**src/rtl/imem_pkg.sv**
```systemverilog
// Shared types and constants for the loadable instruction memory.
package imem_pkg;

  // Controller states: self-clear after reset, normal fetch service, program load.
  typedef enum logic [1:0] {
    CLEAR = 2'd0,
    RUN   = 2'd1,
    LOAD  = 2'd2
  } imem_state_e;

  // MIPS NOP (sll $0,$0,0); used as the clear/fault fill value.
  localparam logic [31:0] NOP = 32'h0000_0000;

  // Ceiling log2, used to size the word index from DEPTH.
  function automatic int clog2(input int n);
    int w;
    w = 0;
    for (int i = 0; i < 31; i++) begin
      if ((1 << i) < n) w = i + 1;
    end
    return w;
  endfunction

endpackage

```
**src/rtl/imem_array.sv**
```systemverilog
// DEPTH x DATA_W storage with one synchronous write port and one registered read port.
module imem_array
  import imem_pkg::*;
#(
  parameter int DATA_W = 32,
  parameter int DEPTH  = 64,
  parameter int AW     = clog2(DEPTH)
) (
  input  logic              clk,
  input  logic              rst,
  input  logic              we,
  input  logic [AW-1:0]     waddr,
  input  logic [DATA_W-1:0] wdata,
  input  logic              re,
  input  logic [AW-1:0]     raddr,
  output logic [DATA_W-1:0] rdata
);

  logic [DATA_W-1:0] r_mem [DEPTH];
  logic [DATA_W-1:0] r_rdata;

  // Synchronous write of one word.
  // NOTE: the storage array is deliberately not reset; resetting it would turn
  // the RAM into DEPTH*DATA_W flops. The CLEAR pass initialises it instead.
  always_ff @(posedge clk) begin
    if (we) r_mem[waddr] <= wdata;
  end

  // Registered read; output register holds its value while re is low.
  // NOTE: sequential state is always assigned with <= so every flop samples
  // pre-edge values regardless of statement order.
  always_ff @(posedge clk or posedge rst) begin
    if (rst)     r_rdata <= '0;
    else if (re) r_rdata <= r_mem[raddr];
  end

  assign rdata = r_rdata;

endmodule

```
**src/rtl/imem_loadable.sv**
```systemverilog
// Loadable instruction memory: self-clearing after reset, streaming program load,
// one-cycle registered fetch with misalignment and range fault flags.
module imem_loadable
  import imem_pkg::*;
#(
  parameter int              DATA_W    = 32,
  parameter int              DEPTH     = 64,
  parameter int              PC_W      = 32,
  parameter logic [DATA_W-1:0] FILL_WORD = DATA_W'(NOP)
) (
  input  logic              clk,
  input  logic              rst,
  input  logic              load_start,
  input  logic              load_valid,
  input  logic [DATA_W-1:0] load_data,
  input  logic              load_last,
  output logic              load_ready,
  output logic              load_done,
  input  logic              fetch_valid,
  input  logic [PC_W-1:0]   fetch_pc,
  output logic              fetch_ready,
  output logic              instr_valid,
  output logic [DATA_W-1:0] instruction,
  output logic              fault_misalign,
  output logic              fault_range
);

  localparam int AW = clog2(DEPTH);
  localparam logic [AW-1:0] LAST_IDX = AW'(DEPTH - 1);

  imem_state_e       r_state, w_state_nxt;
  logic [AW-1:0]     r_ptr, w_ptr_nxt;
  logic              w_we;
  logic [AW-1:0]     w_waddr;
  logic [DATA_W-1:0] w_wdata;
  logic              w_load_end;

  logic              w_fetch_acc;
  logic [PC_W-1:0]   w_word;
  logic              w_misalign;
  logic              w_range;
  logic [DATA_W-1:0] w_rdata;

  logic              r_load_done;
  logic              r_instr_valid;
  logic              r_fault_misalign;
  logic              r_fault_range;
  logic              r_last_fault;

  // State and write-pointer register.
  always_ff @(posedge clk or posedge rst) begin
    if (rst) begin
      r_state <= CLEAR;
      r_ptr   <= '0;
    end else begin
      r_state <= w_state_nxt;
      r_ptr   <= w_ptr_nxt;
    end
  end

  // Next-state, pointer update, write-port control and handshake readies.
  // NOTE: every signal driven here gets a default first, so no path through
  // the case leaves a value unassigned and no latch is inferred.
  always_comb begin
    w_state_nxt = r_state;
    w_ptr_nxt   = r_ptr;
    w_we        = 1'b0;
    w_waddr     = r_ptr;
    w_wdata     = FILL_WORD;
    w_load_end  = 1'b0;
    load_ready  = 1'b0;
    fetch_ready = 1'b0;
    unique case (r_state)
      CLEAR: begin
        w_we = 1'b1;
        if (r_ptr == LAST_IDX) begin
          w_state_nxt = RUN;
          w_ptr_nxt   = '0;
        end else begin
          w_ptr_nxt = r_ptr + 1'b1;
        end
      end
      RUN: begin
        fetch_ready = 1'b1;
        if (load_start) begin
          w_state_nxt = LOAD;
          w_ptr_nxt   = '0;
        end
      end
      LOAD: begin
        load_ready = 1'b1;
        if (load_valid) begin
          w_we    = 1'b1;
          w_wdata = load_data;
          if (load_last || (r_ptr == LAST_IDX)) begin
            w_load_end  = 1'b1;
            w_state_nxt = RUN;
            w_ptr_nxt   = '0;
          end else begin
            w_ptr_nxt = r_ptr + 1'b1;
          end
        end
      end
      default: begin
        w_state_nxt = CLEAR;
        w_ptr_nxt   = '0;
      end
    endcase
  end

  // Fetch decode: range check uses the full word index before truncation.
  assign w_fetch_acc = fetch_valid & fetch_ready;
  assign w_word      = fetch_pc >> 2;
  assign w_misalign  = |fetch_pc[1:0];
  assign w_range     = (w_word >= PC_W'(DEPTH));

  imem_array #(
    .DATA_W (DATA_W),
    .DEPTH  (DEPTH),
    .AW     (AW)
  ) u_array (
    .clk   (clk),
    .rst   (rst),
    .we    (w_we),
    .waddr (w_waddr),
    .wdata (w_wdata),
    .re    (w_fetch_acc),
    .raddr (w_word[AW-1:0]),
    .rdata (w_rdata)
  );

  // Fetch response flags, load-done pulse and the sticky "last fetch faulted" bit
  // that keeps instruction at FILL_WORD until the next accepted fetch.
  always_ff @(posedge clk or posedge rst) begin
    if (rst) begin
      r_load_done      <= 1'b0;
      r_instr_valid    <= 1'b0;
      r_fault_misalign <= 1'b0;
      r_fault_range    <= 1'b0;
      r_last_fault     <= 1'b0;
    end else begin
      r_load_done      <= w_load_end;
      r_instr_valid    <= w_fetch_acc;
      r_fault_misalign <= w_fetch_acc & w_misalign;
      r_fault_range    <= w_fetch_acc & w_range;
      if (w_fetch_acc) r_last_fault <= w_misalign | w_range;
    end
  end

  assign load_done      = r_load_done;
  assign instr_valid    = r_instr_valid;
  assign fault_misalign = r_fault_misalign;
  assign fault_range    = r_fault_range;
  assign instruction    = r_last_fault ? FILL_WORD : w_rdata;

endmodule

```
**config.mk**
```make
export PLATFORM = asap7
export DESIGN_NAME = imem_loadable
export DESIGN_NICKNAME = d
export VERILOG_FILES = /design/src/rtl/imem_pkg.sv /design/src/rtl/imem_array.sv /design/src/rtl/imem_loadable.sv
export SDC_FILE = /design/constraint.sdc
export NUM_CORES = 2
export LEC_CHECK = 0
export BUFFER_PORTS_ARGS = -buffer_cell BUFx2_ASAP7_75t_R
export CAP_MARGIN = 20
export CORE_MARGIN = 2.5
export CORE_UTILIZATION = 55
export CORNER = WC
export CTS_CLUSTER_SIZE = 14
export DETAILED_ROUTE_END_ITERATION = 6
export GPL_TIMING_DRIVEN = 0
export PLACE_DENSITY_LB_ADDON = 0.05
export SLEW_MARGIN = 20
export SYNTH_ARGS = -nofsm -noshare
export SYNTH_HDL_FRONTEND = slang
export SYNTH_SLANG_ARGS = --single-unit
```
**constraint.sdc**
```tcl
# times in ps, capacitances in fF
create_clock -name clk -period 600 [get_ports clk]
set_input_delay 180 -clock clk [delete_from_list [all_inputs] [get_ports clk]]
set_output_delay 180 -clock clk [all_outputs]
set_load 2 [all_outputs]
```
# Word level (Yosys, flattened, before mapping)
# Memory sizes are Yosys's and may differ from the RTL's. A register that Yosys moved wholly into a read port is not among the register bits.
# Index checks and enable logic that the tools add are counted.
# Widths: inputs -> output; s select.
[totals]
ram_bits = 2048
output_inout_bits = 38
in_bits = 70
wordCells = 48
memories = 1
ff_bits = 13
[classes]
n_eq_ne = 7
addsub = 1
mux = 22
bitwise_logic = 4
order_cmp = 1
n_reduce_logical = 5
[mem_list]
columns = ["memory", "depth", "width", "rd", "rd_clocked_by_memory_dff", "write_ports", "line", "source"]
rows = [
  ["u_array.r_mem", 64, 32, 1, 1, 1, "imem_array.sv:19", "logic [DATA_W-1:0] r_mem [DEPTH];"],
]
[op_table]
columns = ["operator", "n"]
rows = [
  ["$mux 32", 3],
  ["$ge 30x7->1 const B", 1],
  ["$mux 6", 4],
  ["$pmux 6 s3", 1],
  ["$mux 1", 8],
  ["$mux 2", 4],
  ["$ne 2x2->1 const B", 4],
  ["$add 6x1->6 const B", 1],
  ["$eq 6x6->1 const B", 1],
  ["$pmux 2 s3", 1],
  ["$reduce_and 4->1", 1],
  ["$and 1x1->1", 3],
  ["$eq 2x1->1 const B", 1],
  ["$eq 2x2->1 const B", 1],
  ["$logic_not 2->1", 1],
  ["$pmux 1 s2", 1],
  ["$reduce_and 2->1", 1],
  ["$reduce_or 2->1", 1],
  ["$logic_or 1x1->1", 1],
  ["$or 1x1->1", 1],
]

# Depth between registers and ports, before layout
[logic_depth]
depth_word = 5
mapped_depth = 11
mapped_depth_nobuf = 8

# Cells and area by module
# From an unflattened synthesis, not the netlist that was laid out.
[unflattened]
cells_unflattened = 11234
area_unflattened_um2 = 1406.576
[by_module_without_submodules]
columns = ["module", "cells_per_inst", "n_inst", "seq_area_each_um2", "area_per_inst_um2"]
rows = [
  ["imem_array", 11081, 1, 609.327, 1388.920],
  ["imem_loadable", 153, 1, 4.928, 17.656],
]

# Least setup slack after synthesis
# OpenSTA, ideal clock, no wires.
[synth_timing]
path_kind = "input port to flip-flop"
startpoint = "input fetch_pc[3]"
endpoint = "register u_array.r_rdata[19] (netlist: u_array.rdata[19]), read port of u_array.r_mem"
setup_slack_ps = -10.4
setup_time_ps = 10.9
t_required_ps = 589.1
n_path_buf = 3
cell_stages = 10
t_arrival_ps = 599.5
cell_sequence = "BUFx3 -> INVx2 -> AND2x2 -> BUFx2 -> OA211x2 -> OR4x1 -> OA211x2 -> OR3x1 -> OA211x2 -> BUFx3"
[synth_rtl]
columns = ["item", "line", "source"]
rows = [
  ["from (decl)", "imem_loadable.sv:20", "input logic [PC_W-1:0] fetch_pc,"],
  ["to (decl)", "imem_array.sv:20", "logic [DATA_W-1:0] r_rdata;"],
]

==> impl_metrics.py <==
metrics = {
    "logic_synthesis": {
        "synth-simple-area-share_pct": 23.3,
        "synth_area_mm2": 0.00140,
        "synth_top_cell_area_share_pct": 42.5,
        "synth_comb_area_leader": "compound AO/OA/AOI/OAI gates",
        "ys_top_cells_by_area": "DFFHQNx1 (43%), AO21x1 (14%), NOR2x1 (13%), OA211x2 (7.7%), NAND2x1 (5.2%)",
        "synthXorXnorAreaFrac_pct": 0.0343,
        "avgSynthCellArea_um2": 0.126,
        "syn_inst": 11200,
        "ys_seq_area_share_pct": 43.8,
        "yosys.area.top_type": "DFFHQNx1",
        "synth_compound_area_share_pct": 24.5,
        "yosysUniqueCellTypes": 37,
        "ys.flop_type": "DFFHQNx1",
        "ys_async_sr_fraction_pct": 2.15,
        "synth_fa_ha_area_share_pct": 0,
        "yosysWarningCount": 1,
        "ys_seq_elements": 2093,
    },
    "placed_design": {
        "routabilityCongestion": 0.805,
        "hpwl_mm": 49.1,
        "io_buffers": 104,
        "preCtsSetupSlack_ps": -373,
    },
    "sta": {
        "clock_skew_ps": 24.8,
        "max_slew_margin_pct": 20.1,
        "fin_crit_sh_pct": 109,
        "worstMarginPinSlew_ps": 256,
        "fmax_ghz": 1.53,
        "setup_slack_ps": -52.0,
        "finalCriticalPeriod_ps": 652,
        "drv_slew": 0,
        "setup_viol_count_final": 177,
        "rsz0062_at_grt": "yes",
        "hold_viol": 0,
        "worst_hold_slack_ps": 19.2,
    },
    "status": {
        "violations": "negative setup slack",
        "status": "complete, but fails checks",
    },
    "clock_network": {
        "clock_path_buffers": 3,
        "tritoncts": "done",
        "clk_latency_ps": 174,
        "cts_buffers": 167,
        "cts.hold.buffers_added": 0,
        "htree_levels": 4,
        "clock_sinks": 2093,
        "clkTransAtPathRegs_ps": 18,
        "cts_root_buf": "BUFx16f",
    },
    "routing": {
        "drc_errors": 0,
        "drt_iter0_markers": 3880,
        "viasPerCell": 10.2,
        "ant_nets": 0,
        "num_vias": 123000,
        "wl_m3_mm": 28.1,
        "drt_first_pass_iters": 5,
        "routedLengthm2_mm": 17.5,
        "routed-wl-m4_mm": 15.7,
        "wl_mm": 68.6,
        "post_drt_wl_per_cell_um": 5.67,
    },
    "final_layout": {
        "layout-drive-gt1-share_pct": 24.9,
        "num_antenna_cells": 0,
        "fin_nets": 11600,
        "syn_to_final_growth_pct": 9.07,
    },
    "floorplan": {
        "coreArea_mm2": 0.00253,
        "io_pins": 108,
        "fp.dieH_um": 55.5,
        "die_w_um": 55.5,
        "rows": 186,
        "dieArea_mm2": 0.00308,
        "start_util_pct": 55.4,
    },
    "critical_path": {
        "worstSetupEndpointType": "register",
        "worstRegToRegCells": 8,
        "cp_slowest_cell": "BUFx2",
        "worst-path-buf-inv": 6,
        "crit_path_start_kind": "input pin",
        "cp_top_family": "buffers and inverters",
        "crit_chain": "BUFx2, INVx1, BUFx2, BUFx4f, BUFx3, AOI21x1, OA33x2, OA211x2, BUFx2",
        "cp_common_cell": "BUFx2",
        "cp_data_required_time_ps": 750,
        "critical_path_depth": 9,
        "timing.critical_path.arrival_ps": 802,
        "cp_max_fo": 10,
        "crit_path_max_incr_delay_ps": 96,
        "worstSetupPathType": "input pin to register",
    },
    "min_path": {
        "hold_path.class": "input pin to async pin",
    },
    "power": {
        "swShare_pct": 22.4,
        "peakVddDrop_uv": 3520,
        "p_leak_nw": 21500,
        "p_comb_share_pct": 7.8,
        "p_clk_share_pct": 48.2,
        "powerDensity_mw_per_mm2": 4820,
        "p_int_mw": 5.71,
        "seq_power_share_pct": 44.0,
        "switching_power_mw": 1.65,
    },
    "flow_run": {
        "maxCapViolCount": 0,
    },
    "grt": {
        "grt_max_degree": 20,
        "grt_pass1_vias": 94400,
        "grt_use_total_pct": 25.3,
        "grt_pass1_wl_mm": 85.0,
        "overflow": 0,
    },
}
-- cells in the mapped netlist (92+ instances only) --
| master | count |
|---|---|
| OR4x1 | 136 |
| OA211x2 | 931 |
| NOR2x1 | 2085 |
| AND3x1 | 92 |
| OR2x2 | 136 |
| INVx1 | 814 |
| NAND2x1 | 830 |
| OA21x2 | 162 |
| AO21x1 | 2237 |
| AND2x2 | 190 |
| OR3x1 | 149 |
| DFFHQNx1 | 2048 |
| BUFx2 | 985 |
-- placed cells by master, fill, tap and decap left out, types with 38 or more instances in the layout --
cell         Yosys  final
AND2x2         190    156
AND3x1          92     84
AO21x1        2237   2236
AOI211x1        38     38
AOI21x1         44     44
BUFx2          985    734
BUFx24           0    171
BUFx3           86    208
BUFx4f           6    123
BUFx6f           7    127
DFFASRHQNx1     45     45
DFFHQNx1      2048   2048
INVx1          814    811
NAND2x1        830    827
NOR2x1        2085   2064
OA211x2        931    931
OA21x2         162    162
OAI21x1         55     55
OR2x2          136    136
OR3x1          149    149
OR4x1          136    136
TIEHIx1          1     45
-- per-layer routing --
layer	part of all wire, %	track usage (%)
M3	41	44.8
M6	0.90	0.189
M2	25	46.0
M7	0.023	0.0427
M4	23	20.9
M5	9.7	14.3
-- worst register-to-register path, stage delays in order (launching register included) --
cell and delay (ps):
DFFASRHQNx1 106, OA211x2 67, AND3x1 93, BUFx4f 68, AND2x2 39, BUFx2 62, BUFx3 81, NOR2x1 35
AO21x1 37
-- power by group through the flow --
| stage | registers [mW] | logic (mW) | clock network, mW |
|---|---|---|---|
| global placement | 3.35 | 0.511 | 0 |
| CTS | 3.25 | 0.525 | 3.49 |
| global route | 3.25 | 0.549 | 3.59 |
| detailed placement | 3.35 | 0.513 | 0 |
| finish | 3.25 | 0.577 | 3.56 |
| floorplan | 3.35 | 0.295 | 0 |
-- sequential cells by signal (all words and copies together), names as in the netlist, 2 cells and up --
| register | flops |
|---|---|
| u_array.rdata | 32 |
| u_array.r_mem | 2048 |
| r_state | 2 |
| r_ptr | 6 |
-- through the flow --
step	total power [mW]	cell area (um^2)	TNS (ps)	util (%)	std cells
floorplan	3.64	1410	-0.923	-	11200
global placement	3.86	1430	-377768	56.4	11900
detailed placement	3.86	1430	-148361	56.6	11900
CTS	7.27	1530	-470	60.3	12100
global route	7.39	1530	-476	60.5	12100
finish	7.38	1530	-1982	60.5	12100
-- timing repair --
item,4_1_cts,5_1_grt
pin swaps,7,8
endpoints found under the setup margin,1309,676
setup buffers,6,3
resized for setup,614,237
cloned,3,0
-- path summary, 6_finish.rpt --
kind	start	endpoint	slack, ps
worst max-delay path	fetch_pc[5]	u_array.rdata[13]	-52
min in group clk	load_last	load_done	41
worst min register to register	u_array.rdata[9]	u_array.rdata[9]	104
worst max register to register	r_state[0]	u_array.r_mem[25][27]	-15
max in group asynchronous	rst	fault_range	414
worst min-delay path	rst	r_state[0]	19
-- kinds of logic after synthesis --
group	after synthesis
and+or+nand+nor	3683
xor gates and xnor gates	3
buffers and inverters	1902
other	1
DFF	2093
AOI/OAI and AO/OA	3504
-- layout make-up --
type	count	area [um^2]
Clock inverter	9	2.45
Buffer	1060	94.0
Tap cell	560	16.3
Clock buffer	186	76.1
Tie cell	45	1.97
Inverter	817	35.9
Fill cell	13400	1000
Sequential cell	2093	614
Timing Repair Buffer	135	13.2
Multi-Input combinational cell	7190	677
Note: power is estimated with default switching activity, not from simulation.
